File: config.mk
export PLATFORM = ihp-sg13g2
export DESIGN_NAME = ising_run_ctrl
export DESIGN_NICKNAME = d
export VERILOG_FILES = /design/src/rtl/ising_ctrl_pkg.sv /design/src/rtl/ising_spin_sync.sv /design/src/rtl/ising_run_ctrl.sv
export SDC_FILE = /design/constraint.sdc
export NUM_CORES = 1
export LEC_CHECK = 0
export BUFFER_PORTS_ARGS = -buffer_cell sg13g2_buf_2
export CAP_MARGIN = 20
export CORE_MARGIN = 17
export CORE_UTILIZATION = 38
export DETAILED_ROUTE_END_ITERATION = 10
export PLACE_DENSITY_LB_ADDON = 0.2
export SKIP_LAST_GASP = 1
export SYNTH_ARGS = -nofsm -noshare
export SYNTH_HDL_FRONTEND = slang
export SYNTH_SLANG_ARGS = --single-unit
File: constraint.sdc
create_clock -name clk -period 2.1 [get_ports clk]
set_input_delay 0.63 -clock clk [delete_from_list [all_inputs] [get_ports clk]]
set_output_delay 0.63 -clock clk [all_outputs]
set_load 0.02 [all_outputs]
File: src/rtl/ising_ctrl_pkg.sv
// Shared definitions for the Ising run sequencer: FSM states,
// host register offsets and CTRL bit positions.
package ising_ctrl_pkg;

  typedef enum logic [2:0] {
    ST_IDLE    = 3'd0,
    ST_CLEAR   = 3'd1,
    ST_RUN     = 3'd2,
    ST_SETTLE  = 3'd3,
    ST_CAPTURE = 3'd4
  } state_t;

  localparam logic [7:0] ADDR_CTRL          = 8'h00;
  localparam logic [7:0] ADDR_RUN_CYCLES    = 8'h04;
  localparam logic [7:0] ADDR_NUM_RUNS      = 8'h08;
  localparam logic [7:0] ADDR_SETTLE_CYCLES = 8'h0C;

  localparam int CTRL_START_BIT = 0;
  localparam int CTRL_ABORT_BIT = 1;

endpackage

File: src/rtl/ising_spin_sync.sv
// Two-flop synchronizer bringing the free-running oscillator spin
// states into the clk domain. Runs continuously.
module ising_spin_sync #(
  parameter int N = 64
) (
  input  logic         clk,
  input  logic         axi_rstn,
  input  logic [N-1:0] i_spins,
  output logic [N-1:0] o_spins
);

  logic [N-1:0] r_meta;
  logic [N-1:0] r_sync;

  // Capture the asynchronous spins, then resample to settle metastability
  always_ff @(posedge clk or negedge axi_rstn) begin
    if (!axi_rstn) begin
      r_meta <= '0;
      r_sync <= '0;
    end else begin
      r_meta <= i_spins;
      r_sync <= r_meta;
    end
  end

  assign o_spins = r_sync;

endmodule

File: src/rtl/ising_run_ctrl.sv
// Run sequencer for the ising_axi spin array: host register decode,
// clear/anneal/freeze/snapshot sequencing and snapshot handshake.
module ising_run_ctrl
  import ising_ctrl_pkg::*;
#(
  parameter int N          = 64,
  parameter int CNT_W      = 32,
  parameter int CLR_CYCLES = 4,
  parameter int RUN_RST    = 1000,
  parameter int SETTLE_RST = 8
) (
  input  logic             clk,
  input  logic             axi_rstn,
  input  logic             cfg_wr_en,
  input  logic [7:0]       cfg_addr,
  input  logic [31:0]      cfg_wdata,
  input  logic [N-1:0]     spins_in,
  output logic             ising_clr,
  output logic             ising_en,
  output logic [N-1:0]     snap,
  output logic             snap_valid,
  input  logic             snap_ready,
  output logic             busy,
  output logic             done,
  output logic             aborted,
  output logic [CNT_W-1:0] run_cnt
);

  function automatic logic [CNT_W-1:0] f_min1(input logic [CNT_W-1:0] v);
    return (v == '0) ? CNT_W'(1) : v;
  endfunction

  // Settle must outlast the two synchronizer flops.
  function automatic logic [CNT_W-1:0] f_min2(input logic [CNT_W-1:0] v);
    return (v < CNT_W'(2)) ? CNT_W'(2) : v;
  endfunction

  function automatic logic [CNT_W-1:0] f_sat_inc(input logic [CNT_W-1:0] v);
    return (&v) ? v : v + CNT_W'(1);
  endfunction

  logic [CNT_W-1:0] r_run_cycles, r_settle_cycles, r_num_runs;
  logic [CNT_W-1:0] r_sh_run, r_sh_settle, r_sh_num;
  logic [CNT_W-1:0] r_cnt, w_cnt_next;
  state_t           r_state, w_next;
  logic [N-1:0]     w_spins_sync;
  logic             r_clr, r_en, r_snap_valid, r_done, r_aborted;
  logic [N-1:0]     r_snap;
  logic [CNT_W-1:0] r_run_cnt;
  logic             w_ctrl_wr, w_abort, w_start, w_timer_done, w_hs, w_last;

  ising_spin_sync #(.N(N)) u_sync (
    .clk      (clk),
    .axi_rstn (axi_rstn),
    .i_spins  (spins_in),
    .o_spins  (w_spins_sync)
  );

  assign w_ctrl_wr    = cfg_wr_en && (cfg_addr == ADDR_CTRL);
  assign w_abort      = w_ctrl_wr && cfg_wdata[CTRL_ABORT_BIT];
  // ABORT in the same beat drops START; START while busy is ignored.
  assign w_start      = w_ctrl_wr && cfg_wdata[CTRL_START_BIT] && !w_abort &&
                        (r_state == ST_IDLE);
  assign w_timer_done = (r_cnt == CNT_W'(1));
  assign w_hs         = (r_state == ST_CAPTURE) && snap_ready && !w_abort;
  // Compared one bit wider so a saturated count never wraps onto NUM_RUNS=0.
  assign w_last       = ({1'b0, r_run_cnt} + (CNT_W+1)'(1)) == {1'b0, r_sh_num};

  // Next-state and shared down-counter reload on each timed-state entry
  always_comb begin
    w_next     = r_state;
    w_cnt_next = r_cnt;
    case (r_state)
      ST_IDLE: begin
        if (w_start) begin
          w_next     = ST_CLEAR;
          w_cnt_next = CNT_W'(CLR_CYCLES);
        end
      end
      ST_CLEAR: begin
        if (w_timer_done) begin
          w_next     = ST_RUN;
          w_cnt_next = f_min1(r_sh_run);
        end else begin
          w_cnt_next = r_cnt - CNT_W'(1);
        end
      end
      ST_RUN: begin
        if (w_timer_done) begin
          w_next     = ST_SETTLE;
          w_cnt_next = f_min2(r_sh_settle);
        end else begin
          w_cnt_next = r_cnt - CNT_W'(1);
        end
      end
      ST_SETTLE: begin
        if (w_timer_done) begin
          w_next = ST_CAPTURE;
        end else begin
          w_cnt_next = r_cnt - CNT_W'(1);
        end
      end
      ST_CAPTURE: begin
        if (w_hs) begin
          if (w_last) begin
            w_next = ST_IDLE;
          end else begin
            w_next     = ST_CLEAR;
            w_cnt_next = CNT_W'(CLR_CYCLES);
          end
        end
      end
      default: w_next = ST_IDLE;
    endcase
    if (w_abort) w_next = ST_IDLE;
  end

  // Host-visible configuration registers; writable at any time
  always_ff @(posedge clk or negedge axi_rstn) begin
    if (!axi_rstn) begin
      r_run_cycles    <= CNT_W'(RUN_RST);
      r_settle_cycles <= CNT_W'(SETTLE_RST);
      r_num_runs      <= CNT_W'(1);
    end else if (cfg_wr_en) begin
      if (cfg_addr == ADDR_RUN_CYCLES)    r_run_cycles    <= CNT_W'(cfg_wdata);
      if (cfg_addr == ADDR_SETTLE_CYCLES) r_settle_cycles <= CNT_W'(cfg_wdata);
      if (cfg_addr == ADDR_NUM_RUNS)      r_num_runs      <= CNT_W'(cfg_wdata);
    end
  end

  // Shadow copies frozen at START so mid-sequence writes wait for the next run
  always_ff @(posedge clk or negedge axi_rstn) begin
    if (!axi_rstn) begin
      r_sh_run    <= CNT_W'(RUN_RST);
      r_sh_settle <= CNT_W'(SETTLE_RST);
      r_sh_num    <= CNT_W'(1);
    end else if (w_start) begin
      r_sh_run    <= r_run_cycles;
      r_sh_settle <= r_settle_cycles;
      r_sh_num    <= r_num_runs;
    end
  end

  // State, counter and outputs registered from the next-state decode
  always_ff @(posedge clk or negedge axi_rstn) begin
    if (!axi_rstn) begin
      r_state      <= ST_IDLE;
      r_cnt        <= '0;
      r_clr        <= 1'b0;
      r_en         <= 1'b0;
      r_snap_valid <= 1'b0;
      r_snap       <= '0;
      r_done       <= 1'b0;
      r_aborted    <= 1'b0;
      r_run_cnt    <= '0;
    end else begin
      r_state      <= w_next;
      r_cnt        <= w_cnt_next;
      r_clr        <= (w_next == ST_CLEAR);
      r_en         <= (w_next == ST_RUN);
      r_snap_valid <= (w_next == ST_CAPTURE);
      if ((w_next == ST_CAPTURE) && (r_state != ST_CAPTURE)) r_snap <= w_spins_sync;
      if (w_abort)                r_aborted <= 1'b1;
      else if (w_start)           r_aborted <= 1'b0;
      if (w_start)                r_done    <= 1'b0;
      else if (w_hs && w_last)    r_done    <= 1'b1;
      if (w_start)                r_run_cnt <= '0;
      else if (w_hs)              r_run_cnt <= f_sat_inc(r_run_cnt);
    end
  end

  assign ising_clr  = r_clr;
  assign ising_en   = r_en;
  assign snap       = r_snap;
  assign snap_valid = r_snap_valid;
  assign busy       = (r_state != ST_IDLE);
  assign done       = r_done;
  assign aborted    = r_aborted;
  assign run_cnt    = r_run_cnt;

endmodule

# [Yosys cells after proc, flatten, opt, wreduce, memory -nomap -nowiden]
# Index checks and enable logic that the tools add are counted.
# Widths: inputs -> output; s select.
[classes] n_reduce_logical=24 n_eq_ne=18 mux=24 n_addsub=3 n_lt_le_gt_ge=1
[op_table] operator="$mux 32" n=11
[op_table] operator="$pmux 32 s5" n=1
[op_table] operator="$add 32x1->33 const B" n=1
[op_table] operator="$eq 33x32->1" n=1
[op_table] operator="$add 32x1->32 const B" n=1
[op_table] operator="$eq 32x1->1 const B" n=1
[op_table] operator="$logic_not 32->1" n=1
[op_table] operator="$lt 32x2->1 const B" n=1
[op_table] operator="$reduce_and 32->1" n=1
[op_table] operator="$sub 32x1->32 const B" n=1
[op_table] operator="$mux 3" n=6
[op_table] operator="$eq 8x4->1 const B" n=2
[op_table] operator="$pmux 3 s5" n=1
[op_table] operator="$ne 2x2->1 const B" n=5
[op_table] operator="$eq 3x2->1 const B" n=3
[op_table] operator="$logic_and 1x1->1" n=9
[op_table] operator="$eq 8x3->1 const B" n=1
[op_table] operator="$logic_not 8->1" n=1
[op_table] operator="$reduce_and 2->1" n=4
[op_table] operator="$eq 3x1->1 const B" n=2
[op_table] operator="$eq 3x3->1 const B" n=2
[op_table] operator="$reduce_bool 2->1" n=3
[op_table] operator="$mux 1" n=5
[op_table] operator="$reduce_and 5->1" n=1
[op_table] operator="other kinds (5)" n=5
[totals] input_bits=108 out_inout_bits=102 ff_bits=456 word_cells=87

# [Depth between registers and ports, before layout]
# Gate-level depths: netlist of run 1.
[logic_depth] ltp_word=11 depth_mapped=15

# [Cells and area by module]
# A second synthesis of run 1 with hierarchy kept.
[unflattened] cells_unflattened=1437 area_unflattened_um2=33982.9
[by_module_without_submodules] module="ising_run_ctrl" instances=1 cells_per_inst=1309 area_each_um2=27712.4
[by_module_without_submodules] module="ising_spin_sync" instances=1 cells_per_inst=128 area_each_um2=6270.6

# [Worst setup path after synthesis of run 1]
# OpenSTA, ideal clock, no wires.
[synth_timing] kind="in2reg" from="input port cfg_addr[0]" to="register r_run_cnt[14] (netlist: run_cnt[14])" cell_stages=12 t_arrival_ns=1.905 slack_ns=0.066 path_cell_list="nor4_2 nand4_1 nor3_2 or2_1 buf_1 a21oi_1 buf_4 nor2_1 buf_2 buf_4 o21ai_1 o21ai_1"
[synth_between] elab_chain_cells=8 elab_cells_between_ends=12 classes_between="eq/ne (1); mux (1); reduce/logical (10)"
[synth_rtl] element="from (decl)" line_no="ising_run_ctrl.sv:15" rtl="input logic [7:0] cfg_addr,"
[synth_rtl] element="$logic_not 8->1 (*)" line_no="ising_run_ctrl.sv:59" rtl="assign w_ctrl_wr = cfg_wr_en && (cfg_addr == ADDR_CTRL);"
[synth_rtl] element="$logic_and 1x1->1 (*)" line_no="ising_run_ctrl.sv:59"
[synth_rtl] element="$logic_and 1x1->1" line_no="ising_run_ctrl.sv:60" rtl="assign w_abort = w_ctrl_wr && cfg_wdata[CTRL_ABORT_BIT];"
[synth_rtl] element="$logic_not 1->1" line_no="ising_run_ctrl.sv:62, ising_run_ctrl.sv:65"
[synth_rtl] element="$logic_and 1x1->1 (2 in a row)" line_no="ising_run_ctrl.sv:62" rtl="assign w_start = w_ctrl_wr && cfg_wdata[CTRL_START_BIT] && !w_abort &&"
[synth_rtl] element="$ne 2x2->1 (no source line) or $reduce_bool 2->1 (tied branches)"
[synth_rtl] element="$reduce_and 2->1 (no source line)"
[synth_rtl] element="to (signal assigned)" line_no="ising_run_ctrl.sv:168" rtl="else if (w_hs) r_run_cnt <= f_sat_inc(r_run_cnt);"
[synth_rtl] element="to (decl)" line_no="ising_run_ctrl.sv:49" rtl="logic [CNT_W-1:0] r_run_cnt;"
# Every way passes the cells marked *; elsewhere a longest branch is shown, timed or not.
# A chain may end at the register's enable or synchronous reset.

# [Worst setup path after layout of run 1]
[layout_timing] from="register r_run_cnt[2] (netlist: run_cnt[2])" to="register r_cnt[15]"
[layout_between] elab_chain_cells=4
[layout_rtl] element="$add 32x1->33" line_no="ising_run_ctrl.sv:67" rtl="assign w_last = ({1'b0, r_run_cnt} + (CNT_W+1)'(1)) == {1'b0, r_sh_num};"
[layout_rtl] element="$eq 33x32->1" line_no="ising_run_ctrl.sv:67"
[layout_rtl] element="$ne 2x2->1 (no source line)"
[layout_rtl] element="$reduce_and 5->1 (no source line)"
[layout_rtl] element="to (signal assigned)" line_no="ising_run_ctrl.sv:158" rtl="r_cnt <= w_cnt_next;"
[layout_rtl] element="to (decl)" line_no="ising_run_ctrl.sv:44" rtl="logic [CNT_W-1:0] r_cnt, w_cnt_next;"
# No other way between the ends.

==> results of run 1 <==
-- power by group through the flow --
stage                     registers (W)  clock network [W]  logic (W)
final                            0.0124            0.00823    0.00147
after global routing             0.0124            0.00865    0.00163
after CTS                        0.0124            0.00833    0.00147
after detailed placement         0.0125                  0    0.00146
after global placement           0.0125                  0    0.00145
after floorplan                  0.0124                  0   0.000911
-- cells by family (layout without fill, tap and decap cells) --
logic type	after synthesis	count (layout)
xor gates and xnor gates	41	41
muxes	255	255
AOI/OAI and AO/OA	213	213
buffers and inverters	158	642
and+or+nand+nor	358	358
DFF	455	455
-- timing repair --
item,in CTS,in global routing
setup endpoints to repair,0,31
resized for setup,0,16
setup buffers,0,7
hold buffers,0,0
-- worst paths after layout --
| check | slack [ps] | endpoint | depth (start not counted) | from |
|---|---|---|---|---|
| max in group asynchronous | 870 | r_settle_cycles[9] | 4 | axi_rstn |
| worst max register to register | 80 | r_cnt[15] | 14 | run_cnt[2] |
| min in group asynchronous | 690 | r_cnt[26] | 2 | axi_rstn |
| worst min-delay path | 190 | u_sync.o_spins[38] | 0 | u_sync.r_meta[38] |
| worst min register to register | 190 | u_sync.o_spins[38] | 0 | u_sync.r_meta[38] |
| worst max-delay path | 80 | r_cnt[15] | 14 | run_cnt[2] |
-- cells in the final DEF (no fill, tap or decap), drive strengths merged, types with 5 or more instances in the layout --
cell type and count:
dfrbpq 455, nor4 32, nand3 41, a21oi 46
a221oi 23, nor2 59, a22oi 26, xor2 16
nand4 26, or2 5, or4 7, inv 54
and2 34, a21o 16, nand2 57, nor2b 19
xnor2 25, nand2b 10, and4 6, mux2 255
nand3b 8, o21ai 102, and3 14, buf 588
nor3 37
-- cells in the mapped netlist (7+ instances only) --
library cell and instances:
dfrbpq_1 455, mux2_1 255, o21ai_1 102, buf_1 58
nor2_1 58, nand2_1 55, inv_1 53, a21oi_1 45
nand3_1 41, and2_1 34, nor3_1 32, a22oi_1 26
nand4_1 26, xnor2_1 25, a221oi_1 23, buf_2 23
nor4_1 23, nor2b_1 19, a21o_1 16, xor2_1 16
buf_8 14, and3_1 12, nand2b_1 10, buf_4 9
nor4_2 9, nand3b_1 8, or4_1 7
-- cell type report --
class	instances	area, sq um
Clock buffer	81	3670
Clock inverter	1	5.44
Fill cell	4975	47800
Inverter	53	288
Multi-Input combinational cell	867	10900
Sequential cell	455	22300
Timing Repair Buffer	507	4940
-- routing by layer --
metal,part of all wire [%],global-route usage [%],vias to the layer above
Metal1,-,-,6572
Metal2,51,18.4,5805
Metal3,48,13.8,168
Metal4,1.5,0.00376,2
Metal5,0.0029,0,-
-- flip-flops by register name, indices dropped and copies added (netlist names), 2 cells and up --
register and cells:
r_num_runs 32, r_run_cycles 32, r_sh_num 32, u_sync.r_meta 64, snap 64, run_cnt 32
r_sh_run 32, r_state 2, r_settle_cycles 32, r_sh_settle 32, r_cnt 32, u_sync.o_spins 64
-- critical path: stages (launching register included) --
cell and delay [ps]:
dfrbpq_2 190, nand3_1 140, buf_1 110, nor3_2 90, buf_8 110, nand4_1 100, buf_2 120, mux2_1 130
nand4_1 170, buf_4 140, nor3_2 150, buf_4 150, nand2_2 90, buf_8 110, a22oi_1 70
-- per-stage QoR --
step	total power, W	util [%]	setup WS [ps]	instance area (sq um)	hold WS [ps]
2_1_floorplan	0.0133	-	66.2	34600	184
3_3_place_gp	0.0139	42.6	-86.0	38300	184
3_5_place_dp	0.0139	42.6	-95.4	38300	184
4_1_cts	0.0222	46.7	5.49	42000	149
5_1_grt	0.0227	46.8	-14.5	42100	175
6_report	0.0221	46.8	82.5	42100	189
==> results.md, run 1 <==
- Grt ovf: 0
- Crit-path max FO: 8
- Top-Level Pins: 210
- Net Sw Power: 0.00370 W
- Clk_skew: slightly above 10 ps
- DR WL Metal3: 33,200 um
- Final Non-Filler Cells: approximately 2,000
- Clock Power Share: 37.3%
- Worst vdd ir: 8.40 mV
- Tap Count: 0
- Initial antenna violation count: 0
- Crit path DAT: between 2000 and 2500 ps
- HPWL after detailed placement: 54,600 um
- Actual slew at the worst max-slew pin: 359 ps
- Die height: roughly 340 um
- Cells after DPL: 1,875
- WL/cell: about 35 um
- DRT Metal2 WL: 35,000 um
- Core area: 89,900 sq um
- Top_reg_cell synth: dfrbpq_1
- Gate power share: approximately 6.7%
- Cell Area, Synth: roughly 35,000 sq um
- Synth area leader: dfrbpq_1
- Vias in the first global route: 13,500
- DR WL Metal4: 1070 um
- Pint: 0.0184 W
- Via density per instance: between 6 and 7
- Post-synthesis compound-gate area fraction: 6.27%
- Htree depth: 4
- Gpl congestion: 0.472
- Syn_area_per_cell: 23.3 sq um
- Total track usage: 7.95%
- Setup Viol. Count Final: 0
- Largest net degree at the start of global routing: 17
- Post-DRT Antenna Nets: 0
- Post-route setup TNS: 0 ps
- Pre-antenna DRT Iters: 6
- Area growth from synthesis to layout: 21.8%
- DRC Markers: 0
- Starting density of the core: 38.4%
- Root Buffer: buf_16
- Worst Hold Class: flop to flop
- Synthesized flop and latch total: 455
- DRT iter0 DRCs: 735
- WP data required: approximately 2300 ps
- Pleak: 3310 nW
- Min Tclk post-route: 2020 ps
- Diodes inserted: 0
- Mapped Cells: 1,480
- Max-cap viol count: 0
- Synth area leaders: dfrbpq_1 (65%), mux2_1 (13%), o21ai_1 (2.7%)
- Via count: 12,500
- Switching share of power: between 10% and 20%
- Worst skew pair latency: 320 ps
- Port Buffers: 209
- CTS buffer count: 74
- Worst-path clk slew: 30 ps
- Tcrit/Tclk final: 96.1%
- Die width: about 340 um
- CTS Sinks: approximately 460
- Pins over their fanout limit: 1
- CTS tree: done
- Synth warnings: 1
- Syn Nets: 1,588
- Reg power frac: 56.1%
- Synth top area share: around 65%
- XOR/XNOR share of the synthesized area: 1.72%
- Full die area: between 100,000 and 150,000 sq um
- Slew headroom: approximately 86%
- First-pass GRT wire length: roughly 100,000 um
- Wirelength, routed: 69,200 um
- Clk buf depth: 3
- Cell row count: around 80
- Simple-Gate Fraction of Synth Area: about a tenth
- Pins over their slew limit: 0
- Power per cell area: around 520 nW/um^2
- Maximum clock frequency: between 0.4 and 0.5 GHz
- Status: finished, violations left
- Ratio of cells with drive above 1 in the final layout: 21.5%
- Nature of the critical path endpoint: flop
- Final Hold Fails: 0
- Sequential fraction of the synthesis area: 64.5%
- Worst setup SP type: flop
- Main combinational cell family by area after synthesis: multiplexers
- Yosys cell types: 36
- Multiplexer share of the synthesized area: 13.4%
- Crit Path Category: flop to flop
- Nets@finish: about 2,100
- Failing checks: fanout limit
Power figures use the tool's default switching activity.
==> run 2: changes to the inputs <==
- MAX_ROUTING_LAYER: unset -> Metal4
==> results.md, run 2 (synthesis results as in run 1) <==
- Status: finished, violations left
- Failing checks: fanout limit
- Power per cell area: 525 nW/um^2
- Cell row count: just under 80
- Pre-antenna DRT Iters: 5
- Die height: 336 um
- Htree depth: 4
- Pint: 0.0184 W
- Crit-path max FO: 7
- Nets@finish: 2,066
- Most frequent cells in the layout: dfrbpq_1 (450), mux2_1 (254), buf_2 (254)
- Post-DRT Antenna Nets: 0
- Top Layer Used: Metal4
- Reg-to-reg endpoint: r_cnt[25]
- CTS tree: done
- RR Startpoint: run_cnt[2]
- Worst Hold Class: flop to flop
- Net Sw Power: 0.00371 W
- Diodes inserted: 0
- Slew headroom: 85.2%
- CTS buffer count: 74
- Worst R2R Setup Slack: 80 ps
- Actual slew at the worst max-slew pin: approximately 370 ps
- CTS Sinks: 455
- Crit path DAT: 2210 ps
- RSZ-0062 raised after global routing: yes
- Switching share of power: between 15 and 20%
- Max-cap viol count: 0
- CTS Hold Bufs: 0
- Total track usage: 11.0%
- Reg power frac: 56.0%
- Worst-path clk slew: about 20 ps
- Via density per instance: 6.40
- Tcrit/Tclk final: a little under 100%
- Pins over their slew limit: 0
- Grt ovf: 0
- Crit. Startpoint: run_cnt[2]
- Worst skew pair latency: roughly 320 ps
- Gate power share: 6.7%
- Port Buffers: 209
- Root Buffer: buf_16
- Top-Level Pins: 210
- Starting density of the core: 38.4%
- Min Tclk post-route: 2020 ps
- Clock Power Share: 37.3%
- Maximum clock frequency: approximately 0.50 GHz
- DRC Markers: 0
- FF-to-FF path depth: 14
- First-pass GRT wire length: 103,000 um
- Commonest non-fill, non-tap cell in the layout: dfrbpq_1
- Clk_skew: 10.9 ps
- Nature of the critical path endpoint: flop
- DR WL Metal4: 1080 um
- Die width: 336 um
- HPWL after detailed placement: 54,600 um
- Area growth from synthesis to layout: 21.8%
- Via count: between 10,000 and 15,000
- DRT iter0 DRCs: slightly below 700
- Final Hold Fails: 0
- Worst vdd ir: about 8.4 mV
- Full die area: 113,000 sq um
- Worst setup SP type: flop
- Ratio of cells with drive above 1 in the final layout: 21.5%
- WP data required: 2290 ps
- Wirelength, routed: 69,300 um
- Core area: about 90,000 sq um
- Pleak: between 3000 and 4000 nW
- DR WL Metal3: 33,200 um
- Fin Hold WS: between 150 and 200 ps
- Crit path capture: r_cnt[25]
- Setup Viol. Count Final: 0
- Initial antenna violation count: 0
- Vias in the first global route: 13,500
- Crit Path Category: flop to flop
- DRT Metal2 WL: 35,000 um
- WL/cell: 35.3 um
- Clk buf depth: 3
- Largest net degree at the start of global routing: 17
- Pins over their fanout limit: 1
- Tot Pwr: between 0.02 and 0.025 W
- Tap Count: 0
- Gpl congestion: 0.583
==> run 2: final cells by class <==
cell class	instances	area [sq um]
Clock inverter	1	5.44
Clock buffer	81	3670
Sequential cell	455	22300
Fill cell	4976	47800
Timing Repair Buffer	507	4940
Inverter	53	288
Multi-Input combinational cell	867	10900
==> run 2: critical path, stage by stage (launching register included) <==
cell and delay [ps]:
dfrbpq_2 190, nand3_1 140, buf_1 110, nor3_2 90
buf_8 110, nand4_1 100, buf_2 120, mux2_1 130
nand4_1 170, buf_4 130, nor3_2 160, buf_4 150
nand2_2 90, buf_8 110, a22oi_1 70
==> run 2: power groups by stage <==
stage	logic [W]	clock network (W)	registers, W
2_1_floorplan	0.000911	0	0.0124
3_3_place_gp	0.00145	0	0.0125
3_5_place_dp	0.00146	0	0.0125
4_1_cts	0.00147	0.00833	0.0124
5_1_grt	0.00164	0.00864	0.0124
6_report	0.00147	0.00824	0.0124
==> run 2: how the worst min path moves through the flow <==
stage                                 start                  to  slack (ps)  depth (start not counted)
after floorplan            u_sync.r_meta[0]   u_sync.o_spins[0]         180                          0
after global placement    u_sync.r_meta[32]  u_sync.o_spins[32]         180                          0
after detailed placement  u_sync.r_meta[19]  u_sync.o_spins[19]         180                          0
after CTS                 u_sync.r_meta[45]  u_sync.o_spins[45]         150                          0
after global routing      u_sync.r_meta[45]  u_sync.o_spins[45]         180                          0
final                     u_sync.r_meta[38]  u_sync.o_spins[38]         190                          0
==> run 2: repair_timing <==
item                                    in CTS  in global routing
setup buffers                                0                  7
endpoints found under the setup margin       0                 31
gates resized for setup                      0                 17
==> run 2: metrics by stage <==
stage                     worst slack (ps)  utilization (%)  TNS (ps)  instance area [sq um]  cells
after floorplan                       66.2                -         0                  34600   1480
after global placement               -86.0             42.6     -7370                  38300   1875
after detailed placement             -95.4             42.6     -6050                  38300   1875
after CTS                             5.49             46.7         0                  42000   1957
after global routing                 -23.5             46.8      -104                  42100   1964
final                                 81.8             46.8         0                  42100   1964
==> run 2: metal layers <==
metal	global-route usage, %	up-vias
Metal1	-	6572
Metal2	18.5	5847
Metal3	13.8	159
Metal4	0.00376	0
Metal5	-	-
